**src/rtl/usart_pkg.sv**
```systemverilog
// Shared USART definitions: receiver/transmitter FSM states, frame-format
// limits and defaults, and the baud divisor helper.
package usart_pkg;

   typedef enum logic [1:0] {
      IDLE  = 2'd0,
      START = 2'd1,
      DATA  = 2'd2,
      STOP  = 2'd3
   } usart_state_e;

   localparam int USART_DEF_CLK_FREQ      = 100000000;
   localparam int USART_DEF_BAUD_RATE     = 115200;
   localparam int USART_DEF_DATA_BITS     = 8;
   localparam int USART_DEF_STOP_BITS     = 1;

   localparam int USART_MIN_DATA_BITS     = 5;
   localparam int USART_MAX_DATA_BITS     = 9;
   localparam int USART_MIN_STOP_BITS     = 1;
   localparam int USART_MAX_STOP_BITS     = 2;
   localparam int USART_MIN_CLKS_PER_BIT  = 4;

   // Integer divide; the remainder shows up as a small per-frame baud error.
   function automatic int clks_per_bit(input int clk_freq, input int baud_rate);
      return clk_freq / baud_rate;
   endfunction

endpackage

```
**src/rtl/usart_sync2.sv**
```systemverilog
// Two-flop synchroniser for asynchronous inputs; reset value is chosen per use
// so an idle-high line does not look like an edge when reset releases.
module usart_sync2 #(
   parameter int               WIDTH     = 1,
   parameter logic [WIDTH-1:0] RESET_VAL = '1
) (
   input  logic             clk,
   input  logic             reset,
   input  logic [WIDTH-1:0] d,
   output logic [WIDTH-1:0] q
);

   logic [WIDTH-1:0] meta_q;
   logic [WIDTH-1:0] meta_d;
   logic [WIDTH-1:0] sync_q;
   logic [WIDTH-1:0] sync_d;

   always_comb begin
      meta_d = d;
      sync_d = meta_q;
   end

   always_ff @(posedge clk) begin
      if (reset) begin
         meta_q <= RESET_VAL;
         sync_q <= RESET_VAL;
      end else begin
         meta_q <= meta_d;
         sync_q <= sync_d;
      end
   end

   assign q = sync_q;

endmodule

```
**src/rtl/usart_rx.sv**
```systemverilog
// USART receiver: mid-bit sampling of a resynchronised line, valid/ready
// holding register for the received word, framing-error and overrun pulses.
module usart_rx
   import usart_pkg::*;
#(
   parameter int CLK_FREQ  = USART_DEF_CLK_FREQ,
   parameter int BAUD_RATE = USART_DEF_BAUD_RATE,
   parameter int DATA_BITS = USART_DEF_DATA_BITS,
   parameter int STOP_BITS = USART_DEF_STOP_BITS
) (
   input  logic                 clk,
   input  logic                 reset,
   input  logic                 rx,
   output logic [DATA_BITS-1:0] data,
   output logic                 valid,
   input  logic                 ready,
   output logic                 busy,
   output logic                 frame_err,
   output logic                 overrun
);

   localparam int CLKS_PER_BIT = clks_per_bit(CLK_FREQ, BAUD_RATE);
   localparam int HALF         = CLKS_PER_BIT / 2;
   localparam int CNT_W        = $clog2(CLKS_PER_BIT);
   localparam int BIT_W        = $clog2(DATA_BITS);

   localparam logic [CNT_W-1:0] CNT_HALF  = CNT_W'(HALF - 1);
   localparam logic [CNT_W-1:0] CNT_LAST  = CNT_W'(CLKS_PER_BIT - 1);
   localparam logic [BIT_W-1:0] BIT_LAST  = BIT_W'(DATA_BITS - 1);
   localparam logic             STOP_LAST = 1'(STOP_BITS - 1);

   if (CLKS_PER_BIT < USART_MIN_CLKS_PER_BIT) begin : g_chk_cpb
      $error("usart_rx: CLK_FREQ/BAUD_RATE must be at least 4");
   end
   if (DATA_BITS < USART_MIN_DATA_BITS || DATA_BITS > USART_MAX_DATA_BITS) begin : g_chk_data
      $error("usart_rx: DATA_BITS out of range 5..9");
   end
   if (STOP_BITS < USART_MIN_STOP_BITS || STOP_BITS > USART_MAX_STOP_BITS) begin : g_chk_stop
      $error("usart_rx: STOP_BITS out of range 1..2");
   end

   logic rx_s;

   usart_sync2 #(
      .WIDTH     (1),
      .RESET_VAL (1'b1)
   ) u_sync (
      .clk   (clk),
      .reset (reset),
      .d     (rx),
      .q     (rx_s)
   );

   usart_state_e state_q, state_d;

   logic [CNT_W-1:0]     cnt_q, cnt_d;
   logic [BIT_W-1:0]     bit_idx_q, bit_idx_d;
   logic                 stop_idx_q, stop_idx_d;
   logic [DATA_BITS-1:0] shreg_q, shreg_d;
   logic                 bad_q, bad_d;
   logic                 done_q, done_d;
   logic                 done_bad_q, done_bad_d;
   logic [DATA_BITS-1:0] data_q, data_d;
   logic                 valid_q, valid_d;
   logic                 frame_err_q, frame_err_d;
   logic                 overrun_q, overrun_d;

   logic cnt_at_half;
   logic cnt_at_last;

   assign cnt_at_half = (cnt_q == CNT_HALF);
   assign cnt_at_last = (cnt_q == CNT_LAST);

   // State register
   always_ff @(posedge clk) begin
      if (reset) begin
         state_q <= IDLE;
      end else begin
         state_q <= state_d;
      end
   end

   // Next-state logic
   always_comb begin
      state_d = state_q;
      unique case (state_q)
         IDLE: begin
            if (!rx_s) state_d = START;
         end
         START: begin
            if (cnt_at_half) state_d = rx_s ? IDLE : DATA;
         end
         DATA: begin
            if (cnt_at_last && bit_idx_q == BIT_LAST) state_d = STOP;
         end
         STOP: begin
            if (cnt_at_last && stop_idx_q == STOP_LAST) state_d = IDLE;
         end
         default: state_d = IDLE;
      endcase
   end

   // Bit timing, sampling and frame completion
   always_comb begin
      cnt_d      = cnt_q;
      bit_idx_d  = bit_idx_q;
      stop_idx_d = stop_idx_q;
      shreg_d    = shreg_q;
      bad_d      = bad_q;
      done_d     = 1'b0;
      done_bad_d = 1'b0;
      unique case (state_q)
         IDLE: begin
            cnt_d      = '0;
            bit_idx_d  = '0;
            stop_idx_d = 1'b0;
            bad_d      = 1'b0;
         end
         START: begin
            cnt_d = cnt_at_half ? '0 : cnt_q + 1'b1;
         end
         DATA: begin
            if (cnt_at_last) begin
               cnt_d     = '0;
               shreg_d   = {rx_s, shreg_q[DATA_BITS-1:1]};
               bit_idx_d = bit_idx_q + 1'b1;
            end else begin
               cnt_d = cnt_q + 1'b1;
            end
         end
         STOP: begin
            if (cnt_at_last) begin
               cnt_d      = '0;
               stop_idx_d = stop_idx_q + 1'b1;
               if (stop_idx_q == STOP_LAST) begin
                  done_d     = 1'b1;
                  done_bad_d = bad_q | ~rx_s;
               end else begin
                  bad_d = bad_q | ~rx_s;
               end
            end else begin
               cnt_d = cnt_q + 1'b1;
            end
         end
         default: cnt_d = '0;
      endcase
   end

   // Output logic; a load in the same cycle as a handshake keeps valid set
   always_comb begin
      busy        = (state_q != IDLE);
      data_d      = data_q;
      valid_d     = valid_q;
      frame_err_d = 1'b0;
      overrun_d   = 1'b0;
      if (valid_q && ready) valid_d = 1'b0;
      if (done_q) begin
         if (done_bad_q) begin
            frame_err_d = 1'b1;
         end else if (!valid_q || ready) begin
            data_d  = shreg_q;
            valid_d = 1'b1;
         end else begin
            overrun_d = 1'b1;
         end
      end
   end

   always_ff @(posedge clk) begin
      if (reset) begin
         cnt_q       <= '0;
         bit_idx_q   <= '0;
         stop_idx_q  <= 1'b0;
         shreg_q     <= '0;
         bad_q       <= 1'b0;
         done_q      <= 1'b0;
         done_bad_q  <= 1'b0;
         data_q      <= '0;
         valid_q     <= 1'b0;
         frame_err_q <= 1'b0;
         overrun_q   <= 1'b0;
      end else begin
         cnt_q       <= cnt_d;
         bit_idx_q   <= bit_idx_d;
         stop_idx_q  <= stop_idx_d;
         shreg_q     <= shreg_d;
         bad_q       <= bad_d;
         done_q      <= done_d;
         done_bad_q  <= done_bad_d;
         data_q      <= data_d;
         valid_q     <= valid_d;
         frame_err_q <= frame_err_d;
         overrun_q   <= overrun_d;
      end
   end

   assign data      = data_q;
   assign valid     = valid_q;
   assign frame_err = frame_err_q;
   assign overrun   = overrun_q;

endmodule

```
**config.mk**
```make
export PLATFORM = ihp-sg13g2
export DESIGN_NAME = usart_rx
export DESIGN_NICKNAME = d
export VERILOG_FILES = /design/src/rtl/usart_pkg.sv /design/src/rtl/usart_sync2.sv /design/src/rtl/usart_rx.sv
export SDC_FILE = /design/constraint.sdc
export NUM_CORES = 1
export LEC_CHECK = 0
export ABC_AREA = 1
export BUFFER_PORTS_ARGS = -buffer_cell sg13g2_buf_2
export CAP_MARGIN = 25
export CORE_ASPECT_RATIO = 2
export CORE_MARGIN = 22
export CORE_UTILIZATION = 40
export DETAILED_ROUTE_END_ITERATION = 6
export GPL_TIMING_DRIVEN = 0
export MAX_ROUTING_LAYER = Metal4
export PLACE_DENSITY = 0.71
export SETUP_SLACK_MARGIN = 0.2
export SLEW_MARGIN = 10
export SYNTH_ARGS = -nofsm -noshare
export SYNTH_HDL_FRONTEND = slang
export SYNTH_SLANG_ARGS = --single-unit
```
**constraint.sdc**
```tcl
create_clock -name clk -period 1 [get_ports clk]
set_input_delay 0.05 -clock clk [delete_from_list [all_inputs] [get_ports clk]]
set_output_delay 0.05 -clock clk [all_outputs]
set_load 0.005 [all_outputs]
```
## After elaboration in Yosys (flattened, before gate mapping)

Cells that the tools add are included.

| word-level totals | value |
|---|---|
| register bits | 40 |
| bits of input ports | 4 |
| output and inout port bits | 12 |
| word-level logic and storage cells | 80 |

| cells by class | value |
|---|---|
| $add $sub $neg | 3 |
| eq/ne operators | 13 |
| muxes and demuxes | 23 |
| bitwise operators | 7 |
| reductions and logical operators | 20 |

Operator list:

| kind | number |
|---|---|
| one-hot mux 10 bit (3 select lines) | 1 |
| two-way mux 10 bit | 2 |
| != test 2 bit, second input constant | 7 |
| adder 10 x 1 -> 10 bit, second input constant | 1 |
| == test 10 bit, second input constant | 1 |
| == test 10 x 9 -> 1 bit, second input constant | 1 |
| two-way mux 1 bit | 10 |
| two-way mux 2 bit | 5 |
| one-hot mux 2 bit (4 select lines) | 1 |
| NOT 1 bit | 6 |
| one-hot mux 3 bit (2 select lines) | 1 |
| AND reduction 2 bit | 3 |
| AND reduction 3 bit | 2 |
| nonzero test 2 bit | 3 |
| OR reduction 3 bit | 2 |
| == test 2 bit, second input constant | 2 |
| one-hot mux 1 bit (2 select lines) | 2 |
| AND reduction 4 bit | 1 |
| OR reduction 2 bit | 2 |
| OR reduction 4 bit | 1 |
| adder 3 x 1 -> 3 bit, second input constant | 1 |
| == test 3 bit, second input constant | 1 |
| logical AND 1 bit | 3 |
| two-way mux 3 bit | 1 |
| 6 further kinds | 6 |

## Depth between registers and ports, before layout

Gate-level depths: netlist of run 1.

| logic depth | value |
|---|---|
| depth after elaboration | 5 |
| gate-level depth with buffers | 9 |
| mapped depth without buffers | 9 |

## Cells and area by module

A second synthesis of run 1 with hierarchy kept.

| unflattened totals | value |
|---|---|
| cell total of the unflattened synthesis | 214 |
| area, all modules | 3396.6 um2 |

By module, submodules not included:

| module | instances | cells each | area an instance (um2) | seq. area each (um2) |
|---|---|---|---|---|
| usart_rx | 1 | 206 | 3244.1 | 1861.6 |
| usart_sync2 | 1 | 8 | 152.4 | 98.0 |

## Worst setup path after synthesis of run 1

No wires, ideal clock.

| timing path | value |
|---|---|
| kind | flip-flop to flip-flop |
| start point | reg cnt_q[8] |
| end point | reg bit_idx_q[1] |
| library setup time | 0.122 ns |
| arrival time | 0.907 ns |
| data required time | 0.878 ns |
| setup slack | -0.029 ns |
| cell stages (with the launch flop) | 8 |
| path buffers | 1 |
| clock period less this slack | 1.029 ns |
| path through | dfrbpq_1 -> inv_2 -> nor3_2 -> nand3_1 -> nor2_2 -> buf_8 -> nand2_2 -> a21oi_2 |

| between the ends | value |
|---|---|
| longest elaborated chain between the ends | 3 |

Ends and longest elaborated chain:

| element | RTL line | RTL |
|---|---|---|
| start, declared | usart_rx.sv:56 | `logic [CNT_W-1:0] cnt_q, cnt_d;` |
| start signal, assigned | usart_rx.sv:183 | `cnt_q <= cnt_d;` |
| == test 10 bit | usart_rx.sv:72 | `assign cnt_at_last = (cnt_q == CNT_LAST);` |
| != test 2 bit (no line) | -- |  |
| AND reduction 2 bit (no line) | -- |  |
| end signal, assigned | usart_rx.sv:184 | `bit_idx_q <= bit_idx_d;` |
| end, declared | usart_rx.sv:57 | `logic [BIT_W-1:0] bit_idx_q, bit_idx_d;` |

No other way between the ends.
A chain may end at the register's enable or synchronous reset.

## Final worst setup path of run 1

| timing path | value |
|---|---|
| start point | reg cnt_q[1] |
| end point | reg cnt_q[9] |

| between the ends | value |
|---|---|
| longest elaborated chain between the ends | 3 |
| elaborated cells between the ends (all ways) | 6 |
| classes of those cells | add/sub: 1; eq/ne: 2; mux: 3 |

Ends and longest elaborated chain:

| element | RTL line | RTL |
|---|---|---|
| adder 10 x 1 -> 10 bit (tied with other cells) | usart_rx.sv:120, usart_rx.sv:128, usart_rx.sv:142 |  |
| two-way mux 10 bit, on equally long branches | usart_rx.sv:120, usart_rx.sv:123, usart_rx.sv:132 |  |
| one-hot mux 10 bit (3 select lines) * | usart_rx.sv:112 | `unique case (state_q)` |

Every way passes the cells marked *; elsewhere a longest branch is shown, timed or not.

==> results of run 1 <==
==> worst min-delay path by stage <==
| stage | endpoint | slack [ns] | depth (start not counted) |
|---|---|---|---|
| 2_1_floorplan | valid | 0.10 | 1 |
| 3_3_place_gp | u_sync.meta_q | 0.21 | 2 |
| 3_5_place_dp | u_sync.meta_q | 0.21 | 2 |
| 4_1_cts | valid | 0.002 | 2 |
| 5_1_grt | cnt_q[5] | 0.08 | 3 |
| 6_report | cnt_q[5] | 0.07 | 3 |
==> through the flow <==
stage	util (%)	total power (uW)	TNS, ns	area (sq um)
5_1_grt	57.64	4057	-3.077	4765
6_report	57.64	3873	-1.611	4765
3_5_place_dp	46.27	2894	-4.892	3825
4_1_cts	54.08	3745	-0.2503	4471
2_1_floorplan	-	2744	-0.02194	3645
3_3_place_gp	45.74	2883	-2.428	3781
==> layout make-up <==
class | instances | area (sq um) | area share [%]
Inverter | 35 | 205.0 | 4.303
Clock buffer | 15 | 174.2 | 3.656
Sequential cell | 40 | 1974 | 41.43
Timing Repair Buffer | 68 | 756.6 | 15.88
Tie cell | 40 | 290.3 | 6.093
Multi-Input combinational cell | 128 | 1274 | 26.73
Buffer | 4 | 90.72 | 1.904
==> power by group through the flow <==
stage	combinational [uW]	sequential, uW	clock [uW]
6_report	749	2350	776
5_1_grt	841	2350	864
4_1_cts	607	2340	799
3_5_place_dp	536	2360	0
3_3_place_gp	529	2350	0
2_1_floorplan	399	2340	0
==> what timing repair did <==
action,4_1_cts,5_1_grt
hold buffers,1,3
pin swaps,17,19
setup buffers,31,12
gates resized for setup,38,34
setup endpoints to repair,35,35
endpoints found under the hold margin,1,1
==> synth_stat cells <==
| cell type | number | area share [%] |
|---|---|---|
| a21oi_1 | 21 | 5.7 |
| and2_1 | 1 | 0.27 |
| inv_1 | 32 | 5.2 |
| nor3_1 | 9 | 2.4 |
| nand4_1 | 3 | 0.98 |
| nor4_1 | 1 | 0.33 |
| a21o_1 | 1 | 0.38 |
| nor3_2 | 1 | 0.49 |
| nor2_2 | 3 | 0.98 |
| nand2_2 | 2 | 0.65 |
| tiehi | 1 | 0.22 |
| inv_4 | 1 | 0.33 |
| nor2_1 | 24 | 5.2 |
| dfrbpq_1 | 40 | 59 |
| buf_1 | 2 | 0.43 |
| buf_4 | 1 | 0.43 |
| and3_1 | 1 | 0.38 |
| nand2b_1 | 4 | 1.1 |
| xnor2_1 | 3 | 1.3 |
| nand2_1 | 25 | 5.4 |
| o21ai_1 | 21 | 5.7 |
| buf_8 | 1 | 0.71 |
| inv_2 | 2 | 0.43 |
| nor2b_1 | 5 | 1.4 |
| nand3_1 | 2 | 0.54 |
| a21oi_2 | 1 | 0.43 |
==> metal layers <==
metal   vias up  track usage (%)
Metal1      894                -
Metal2      719            15.49
Metal3       63            5.240
Metal4        0                0
Metal5        -                -
==> state kept, by name, indices dropped and copies added (netlist names) <==
signal and flops:
u_sync.q 1, shreg_q 8, done_bad_q 1, frame_err 1, valid 1, state_q 2, cnt_q 10, done_q 1
u_sync.meta_q 1, bad_q 1, stop_idx_q 1, overrun 1, data 8, bit_idx_q 3
==> logic make-up (layout without fill, tap and decap cells) <==
logic type	after synthesis	count (layout)	share of synthesized area, %
flops	40	40	58.60
simple gates	81	81	20.13
other cells	1	40	0.2170
xor+xnor	3	3	1.302
buf+inv	39	122	7.542
compound gates	44	44	12.21
==> worst min-delay path, stage by stage <==
cell and delay [ns]:
buf_2 0.08, a21o_1 0.10, nor2_1 0.04
==> qor.yml, run 1 <==
status: "finished with violations"
violations: "setup timing"
io_pins: 16
path_cells: "nand2_2, buf_2, nor2b_2, nand2_2, nor2_2, nand2_2, nor2_2, nand2_2, xnor2_1, nor2_1"
instances_no_fill: 330
syn2layout_area_growth_pct: 42.48
timing.fmax_ghz: 0.8827
gp_congestion: 0.6027
fp.coreArea_sq_um: 8266
metal4WireLength_um: 494
final_nets: 330
vias: 1676
die_height_um: 173.3
cpPeakStageDelay_ns: 0.20
initial_core_util_pct: 40.45
cts.sinks: 40
r2r_slack_ns: -0.13
wl_metal2_um: 4036
grt_first_pass_wirelength_um: 9662
ant_nets: 0
ys_seq_area_share_pct: 58.60
avgSynthCellArea_sq_um: 16.08
path_depth: 10
drc: 0
drive_gt1_share_pct: 30.30
viasPerCell: 5.079
internal-power_uw: 2988
synth.cell_area_sq_um: 3344
worstHoldPathType: "in -> reg"
critPathSlowestCell: "dfrbpq_2"
port_buffers: 15
track_usage_pct: 6.733
p_per_area_nw_per_um2: 812.8
setup_viol: 21
fin_ws_ns: -0.1329
netlist_instances: 208
clock-skew-final_ns: 0.007364
post-dp-hpwl_um: 4111
synth_cell_types: 26
first_global_vias: 1550
clkPwrFrac_pct: 20.0
critPathMaxFanout: 3
timing.critical_path.mode_cell: "nand2_2"
cp.arrival_ns: 1.24
ir_drop_mv: 9.490
place_inst: 268
routed_wl_um: 6643
endpoint: "cnt_q[9]"
cp_top_family: "simple AND/OR/NAND/NOR gates"
slew_violations: 0
r2r-start: "cnt_q[1]"
dieArea_sq_um: 18830
grt_max_degree: 9
cap_violations: 0
critPathBufInv: 1
finalHoldViolations: 0
power.switching_uw: 884.2
p_sw_share_pct: 22.83
seq_power_share_pct: 60.6
critPathCaptureType: "flop"
cts_max_level: 3
taps: 0
startpoint_type: "flop"
whs_ns: 0.06525
leakagePower_uw: 0.2466
fanout_violations: 0
rows: 34
fillers: 461
cp.required_ns: 1.11
cts_tree: "done"
drt_iter0_markers: 105
slew_headroom_pct: 94.39
fp.dieW_um: 108.7
antenna_found_initial: 0
cts_root_buffer: "buf_4"
combinationalPowerShare_pct: 19.3
clkLatencyLatePin_ns: 0.23
crit-reg2reg-capture: "cnt_q[9]"
rsz0062_at_grt: "yes"
drt_pass1_iterations: 4
dp_slack_ns: -0.4548
clkTransAtPathRegs_ns: 0.04
layout_common_cells: "tiehi, buf_1, dfrbpq_1"
path_class: "reg -> reg"
fin_crit_ns: 1.133
dr_wl_metal3_um: 2113
numCtsBuffers: 9
yosys_warnings: 1
routedWlPerCell_um: 20.13
rr_worst_depth: 10
clock_path_buffers: 2
grt-ovfl-total: 0
hold_start: "reset"
tightest_slew_ns: 0.1406
min_period_over_period_pct: 113.3
layout_commonest_cell: "tiehi"
ys_seq_elements: 40
critPathLaunch: "cnt_q[1]"
top_layer: "Metal4"
antenna_cells: 0
No activity file was read; power rests on OpenSTA's default activity.
==> inputs of run 2 (changes only) <==
--- a/config.mk
+++ b/config.mk
@@ -9,7 +9,6 @@
 export BUFFER_PORTS_ARGS = -buffer_cell sg13g2_buf_2
 export CAP_MARGIN = 25
 export CORE_ASPECT_RATIO = 2
-export CORE_MARGIN = 22
 export CORE_UTILIZATION = 40
 export DETAILED_ROUTE_END_ITERATION = 6
 export GPL_TIMING_DRIVEN = 0
==> qor.yml, run 2 (synthesis gave the netlist of run 1 again) <==
final_nets: 334  # was 330
post-dp-hpwl_um: 4216  # was 4111 um
drc: 0  # unchanged
taps: 0  # unchanged
gp_congestion: 0.5595  # was 0.6027
path_class: "reg -> reg"  # unchanged
cts_root_buffer: "buf_4"  # unchanged
syn2layout_area_growth_pct: 44.38  # was 42.48%
leakagePower_uw: 0.2309  # was 0.2466 uW
timing.fmax_ghz: 0.8503  # was 0.8827 GHz
seq_power_share_pct: 59.1  # was 60.6%
drt_iter0_markers: 91  # was 105
cp_top_family: "simple AND/OR/NAND/NOR gates"  # unchanged
clkPwrFrac_pct: 19.2  # was 20.0%
drt_pass1_iterations: 4  # unchanged
viasPerCell: 5.105  # was 5.079
status: "finished with violations"  # unchanged
placed_area_sq_um: 3825  # unchanged
cpPeakStageDelay_ns: 0.20  # about the same
cts_tree: "done"  # unchanged
fin_crit_ns: 1.176  # was 1.133 ns
port_buffers: 15  # unchanged
die_height_um: 164.3  # was 173.3 um
cts.sinks: 40  # unchanged
fin_ws_ns: -0.1760  # was -0.1329 ns
critPathCaptureType: "flop"  # unchanged
grt_util_metal3_pct: 6.550  # was 5.240%
design_area_sq_um: 4828  # was 4765 sq um
grt-ovfl-total: 0  # unchanged
rows: 33  # was 34
antenna_found_initial: 0  # unchanged
path_cells: "inv_4, nand2_2, nor2_2, nand3_1, buf_1, buf_2, nand2_2, buf_1, nand2_2, o21ai_1, nor2_1"  # was nand2_2, buf_2, nor2b_2, nand2_2, nor2_2, nand2_2, nor2_2, nand2_2, xnor2_1, nor2_1
slew_violations: 0  # unchanged
r2r-start: "cnt_q[7]"  # was cnt_q[1]
drive_gt1_share_pct: 32.34  # was 30.30%
ir_drop_mv: 9.867  # was 9.490 mV
fillers: 413  # was 461
cap_violations: 0  # unchanged
finalHoldViolations: 0  # unchanged
track_usage_pct: 7.690  # was 6.733%
grt_max_degree: 9  # unchanged
first_global_vias: 1558  # was 1550
rsz0062_at_grt: "yes"  # unchanged
critPathLaunch: "cnt_q[7]"  # was cnt_q[1]
initial_core_util_pct: 41.68  # was 40.45%
clock_path_buffers: 2  # unchanged
grtUsagemetal4_pct: 0.2629  # was 0%
layout_commonest_cell: "buf_1"  # was tiehi
routed_wl_um: 6381  # was 6643 um
clkTransAtPathRegs_ns: 0.04  # about the same
violations: "setup timing"  # unchanged
critPathBufInv: 4  # was 1
cts_max_level: 3  # unchanged
internal-power_uw: 3063  # was 2988 uW
numCtsBuffers: 9  # unchanged
fp.dieW_um: 99.65  # was 108.7 um
largest_reg_flops: 10  # unchanged
power.switching_uw: 884.5  # was 884.2 uW
grt_use_metal2_pct: 16.56  # was 15.49%
fanout_violations: 0  # unchanged
io_pins: 16  # unchanged
cp.arrival_ns: 1.29  # was 1.24 ns
setup_viol: 21  # unchanged
combinationalPowerShare_pct: 21.7  # was 19.3%
top_usage_layer: "Metal2"  # unchanged
p_per_area_nw_per_um2: 817.6  # was 812.8 nW/um^2
fp.coreArea_sq_um: 8023  # was 8266 sq um
antenna_cells: 0  # unchanged
min_period_over_period_pct: 117.6  # was 113.3%
slew_headroom_pct: 94.66  # was 94.39%
worstHoldPathType: "in -> reg"  # unchanged
cp.required_ns: 1.11  # about the same
critPathMaxFanout: 5  # was 3
vias: 1705  # was 1676
hold_start: "reset"  # unchanged
largest-register: "cnt_q"  # unchanged
grt_first_pass_wirelength_um: 9540  # was 9662 um
routedWlPerCell_um: 19.10  # was 20.13 um
layout_common_cells: "buf_1, tiehi, inv_1"  # was tiehi, buf_1, dfrbpq_1
tightest_slew_ns: 0.1340  # was 0.1406 ns
ant_nets: 0  # unchanged
clkLatencyLatePin_ns: 0.23  # about the same
whs_ns: 0.01976  # was 0.06525 ns
critPathSlowestCell: "dfrbpq_2"  # unchanged
timing.critical_path.mode_cell: "nand2_2"  # unchanged
p_sw_share_pct: 22.41  # was 22.83%
startpoint_type: "flop"  # unchanged
dieArea_sq_um: 16370  # was 18830 sq um
dp_slack_ns: -0.4786  # was -0.4548 ns
clock-skew-final_ns: 0.008398  # was 0.007364 ns
[run 2: changes by cell type in the layout (fill, tap and decap cells not counted), moves of 3 or more]
cell	previous run	this run
a21oi_1	16	13
a21oi_2	6	9
buf_1	38	44
dfrbpq_1	32	29
dfrbpq_2	8	11
dlygate4sd3_1	4	1
nor3_1	5	2
nor3_2	5	8
[run 2: what timing repair did]
item                                    CTS  global route
endpoints found under the setup margin   35            37
hold buffers                              1             0
hold endpoints to repair                  1             0
setup buffers                            33            17
gates resized for setup                  47            32
pin swaps                                19            16
[run 2: final cells by class]
class	instances	area [sq um]	area share, %
Inverter	35	203.2	4.209
Tie cell	40	290.3	6.013
Sequential cell	40	1980	41.00
Multi-Input combinational cell	128	1308	27.10
Clock buffer	15	174.2	3.608
Timing Repair Buffer	72	782.0	16.20
Buffer	4	90.72	1.879
[run 2: worst register-to-register path, stage by stage (launching register included)]
cell and delay (ns):
dfrbpq_2 0.20, inv_4 0.03, nand2_2 0.05, nor2_2 0.05
nand3_1 0.12, buf_1 0.10, buf_2 0.10, nand2_2 0.05
buf_1 0.08, nand2_2 0.09, o21ai_1 0.13, nor2_1 0.06
[run 2: stage by stage]
stage          utilization (%)  TNS [ns]  total power (uW)  cells
6_report                 60.18    -2.235              3947    334
5_1_grt                  60.18    -3.720              4117    334
4_1_cts                  56.67   -0.3051              3725    317
2_1_floorplan                -  -0.02194              2744    247
3_5_place_dp             47.67    -5.621              2894    268
3_3_place_gp             47.13    -2.450              2885    262
[run 2: final timing paths]
| kind | slack [ns] | depth (start not counted) | to |
|---|---|---|---|
| worst max-delay path | -0.18 | 11 | bit_idx_q[2] |
| worst min-delay path | 0.02 | 2 | valid |
| worst max register to register | -0.18 | 11 | bit_idx_q[2] |
| worst min register to register | 0.27 | 1 | u_sync.q |
[run 2: layer usage]
metal / wire, um / share of wire [%]
Metal2: 3871 / 61
Metal3: 2025 / 32
Metal4: 483 / 7.6
Metal5: 0 / 0
[run 2: power groups by stage]
stage	clock [uW]	sequential, uW	combinational [uW]
after floorplan	0	2340	399
after global placement	0	2360	530
after detailed placement	0	2360	538
after CTS	781	2340	606
after global routing	843	2340	937
final	756	2330	858
==> inputs of run 3 (changes only) <==
--- a/config.mk
+++ b/config.mk
@@ -5,7 +5,6 @@
 export SDC_FILE = /design/constraint.sdc
 export NUM_CORES = 1
 export LEC_CHECK = 0
-export ABC_AREA = 1
 export BUFFER_PORTS_ARGS = -buffer_cell sg13g2_buf_2
 export CAP_MARGIN = 25
 export CORE_ASPECT_RATIO = 2
==> qor.yml, run 3 <==
top_usage_layer: "Metal2"  # unchanged
synth_top_cell_by_area: "dfrbpq_1"  # unchanged
drt_pass1_iterations: 4  # unchanged
largest-register: "cnt_q"  # unchanged
slew_violations: 0  # unchanged
grt_first_pass_wirelength_um: 10770  # was 9540 um
wl_metal2_um: 4317  # was 3871 um
cp.arrival_ns: 1.31  # was 1.29 ns
synth.cell_area_sq_um: 3467  # was 3344 sq um
critPathMaxFanout: 5  # unchanged
netlist_top_cells_count: "dfrbpq_1, nand2_1, a21oi_1, nand3_1"  # was dfrbpq_1, inv_1, nand2_1, nor2_1
rows: 34  # was 33
layout_common_cells: "tiehi, buf_1, dfrbpq_1"  # was buf_1, tiehi, inv_1
largest_reg_flops: 10  # unchanged
fin_crit_ns: 1.199  # was 1.176 ns
fp.coreArea_sq_um: 8390  # was 8023 sq um
ys_seq_area_share_pct: 56.52  # was 58.60%
leakagePower_uw: 0.2545  # was 0.2309 uW
fillers: 424  # was 413
cts.sinks: 40  # unchanged
path_class: "reg -> reg"  # unchanged
cap_violations: 0  # unchanged
dp_slack_ns: -0.4141  # was -0.4786 ns
gp_congestion: 0.5599  # was 0.5595
finalHoldViolations: 0  # unchanged
yosys_warnings: 1  # unchanged
netlist_instances: 199  # was 208
ys_seq_elements: 40  # unchanged
metal4WireLength_um: 471  # was 483 um
drive_gt1_share_pct: 31.63  # was 32.34%
routed_wl_um: 6827  # was 6381 um
grt_use_metal2_pct: 18.90  # was 16.56%
clkTransAtPathRegs_ns: 0.04  # about the same
power_uw: 3057  # was 3947 uW
cts_tree: "done"  # unchanged
port_buffers: 15  # unchanged
grt_util_metal3_pct: 6.133  # was 6.550%
synth_most_common_cell: "dfrbpq_1"  # unchanged
cts_max_level: 3  # unchanged
numCtsBuffers: 9  # unchanged
post-dp-hpwl_um: 4693  # was 4216 um
first_global_vias: 1648  # was 1558
vias: 1727  # was 1705
multi_input_area_sq_um: 1522  # was 1308 sq um
setup_viol: 25  # was 21
endpoint: "cnt_q[5]"  # was bit_idx_q[2]
fin_ws_ns: -0.1991  # was -0.1760 ns
timing.fmax_ghz: 0.8340  # was 0.8503 GHz
layout_commonest_cell: "tiehi"  # was buf_1
initial_core_util_pct: 41.33  # was 41.68%
startpoint_type: "flop"  # unchanged
dieArea_sq_um: 16810  # was 16370 sq um
worstHoldPathType: "in -> reg"  # unchanged
seqCellArea_sq_um: 1980  # unchanged
rsz0062_at_grt: "yes"  # unchanged
slew_headroom_pct: 91.04  # was 94.66%
die_height_um: 166.7  # was 164.3 um
final_nets: 312  # was 334
drc: 0  # unchanged
antenna_found_initial: 0  # unchanged
track_usage_pct: 8.301  # was 7.690%
clock-skew-final_ns: 0.004981  # was 0.008398 ns
io_pins: 16  # unchanged
synth_top_area_share_pct: 56.52  # was 58.60%
r2r_slack_ns: -0.20  # was -0.18 ns
drt_iter0_markers: 135  # was 91
clock_path_buffers: 2  # unchanged
critPathCaptureType: "flop"  # unchanged
synth_cell_types: 32  # was 26
ir_drop_mv: 6.497  # was 9.867 mV
grt-ovfl-total: 0  # unchanged
rr_worst_depth: 10  # was 11
synth_area_leaders: "dfrbpq_1, a21oi_1, nand2_1, nand3_1, xor2_1"  # was dfrbpq_1, a21oi_1, o21ai_1, nand2_1, inv_1
viasPerCell: 5.518  # was 5.105
routedWlPerCell_um: 21.81  # was 19.10 um
ant_nets: 0  # unchanged
grtUsagemetal4_pct: 0.6957  # was 0.2629%
min_period_over_period_pct: 119.9  # was 117.6%
status: "finished with violations"  # unchanged
dr_wl_metal3_um: 2038  # was 2025 um
fanout_violations: 0  # unchanged
syn2layout_area_growth_pct: 40.29  # was 44.38%
r2r-start: "cnt_q[5]"  # was cnt_q[7]
avgSynthCellArea_sq_um: 17.42  # was 16.08 sq um
taps: 0  # unchanged
cp.required_ns: 1.11  # about the same
clkLatencyLatePin_ns: 0.23  # about the same
critPathLaunch: "cnt_q[5]"  # was cnt_q[7]
fp.dieW_um: 100.8  # was 99.65 um
tightest_slew_ns: 0.2246  # was 0.1340 ns
synth_flop_cell: "dfrbpq_1"  # unchanged
antenna_cells: 0  # unchanged
p_per_area_nw_per_um2: 628.5  # was 817.6 nW/um^2
cts_root_buffer: "buf_4"  # unchanged
crit-reg2reg-capture: "cnt_q[5]"  # was bit_idx_q[2]
grt_max_degree: 9  # unchanged
violations: "setup timing"  # unchanged
## run 3: cell count changes in the layout (fill, tap and decap cells not counted), moves of 4 or more
| cell | before | now |
|---|---|---|
| inv_1 | 30 | 7 |
| o21ai_1 | 21 | 5 |
| nand3_1 | 2 | 16 |
| buf_1 | 44 | 32 |
| buf_8 | 4 | 13 |
| nor2_1 | 16 | 7 |
| and2_1 | 1 | 8 |
| buf_2 | 27 | 20 |
| nor2_2 | 11 | 4 |
| xor2_1 | 0 | 7 |
| nand2_1 | 12 | 18 |
| a21oi_1 | 13 | 17 |
| inv_2 | 4 | 0 |
## run 3: cell type report
class	instances	area share [%]
Buffer	6	2.014
Clock buffer	16	3.730
Inverter	8	1.156
Multi-Input combinational cell	144	31.29
Sequential cell	40	40.69
Tie cell	40	5.968
Timing Repair Buffer	59	15.14
## run 3: cells by family after synthesis
group	after synthesis	synth area share [%]
compound gates	36	9.835
xor+xnor	9	3.768
buf+inv	14	3.820
flops	40	56.52
mux	1	0.5233
other cells	1	0.2093
simple gates	98	25.33
## run 3: worst max-delay path: stages, from the launching register on
cell and delay (ns):
dfrbpq_2 0.22, nand2_2 0.08, nor4_2 0.14, buf_1 0.11
buf_1 0.07, buf_1 0.07, buf_1 0.07, a21o_1 0.11
buf_1 0.08, a21oi_2 0.06, and2_1 0.08
## run 3: worst min-delay path by stage
stage | from | to | slack, ns | cells past startpoint
2_1_floorplan | rx | u_sync.meta_q | 0.16 | 1
6_report | reset | overrun | 0.04 | 3
4_1_cts | reset | overrun | 0.03 | 3
3_3_place_gp | rx | u_sync.meta_q | 0.21 | 2
5_1_grt | reset | overrun | 0.02 | 3
3_5_place_dp | rx | u_sync.meta_q | 0.22 | 2
## run 3: metrics by stage
step	setup TNS, ns	hold WS, ns	instance area, sq um	util, %	cells
2_1_floorplan	-0.2153	0.1552	3778	-	238
3_5_place_dp	-5.411	0.2182	3979	47.43	262
4_1_cts	-2.131	0.03089	4716	56.21	308
3_3_place_gp	-3.853	0.2150	3914	46.65	253
6_report	-2.544	0.03757	4864	57.98	313
5_1_grt	-4.134	0.02303	4864	57.98	313
## run 3: per-layer routing
metal	part of all wire (%)	vias to the layer above
Metal5	0	-
Metal4	6.9	0
Metal3	30	68
Metal2	63	760
Metal1	-	899
## run 3: repair_timing
item	CTS	global route
gates resized for setup	50	18
hold buffers	1	0
endpoints found under the setup margin	36	36
hold endpoints to repair	1	0
pin swaps	21	12
setup buffers	29	5
## run 3: power breakdown
group | total (uW) | switching (uW) | internal, uW
combinational | 101 | 62.0 | 39.3
clock | 791 | 382 | 409
sequential | 2160 | 3.25 | 2160
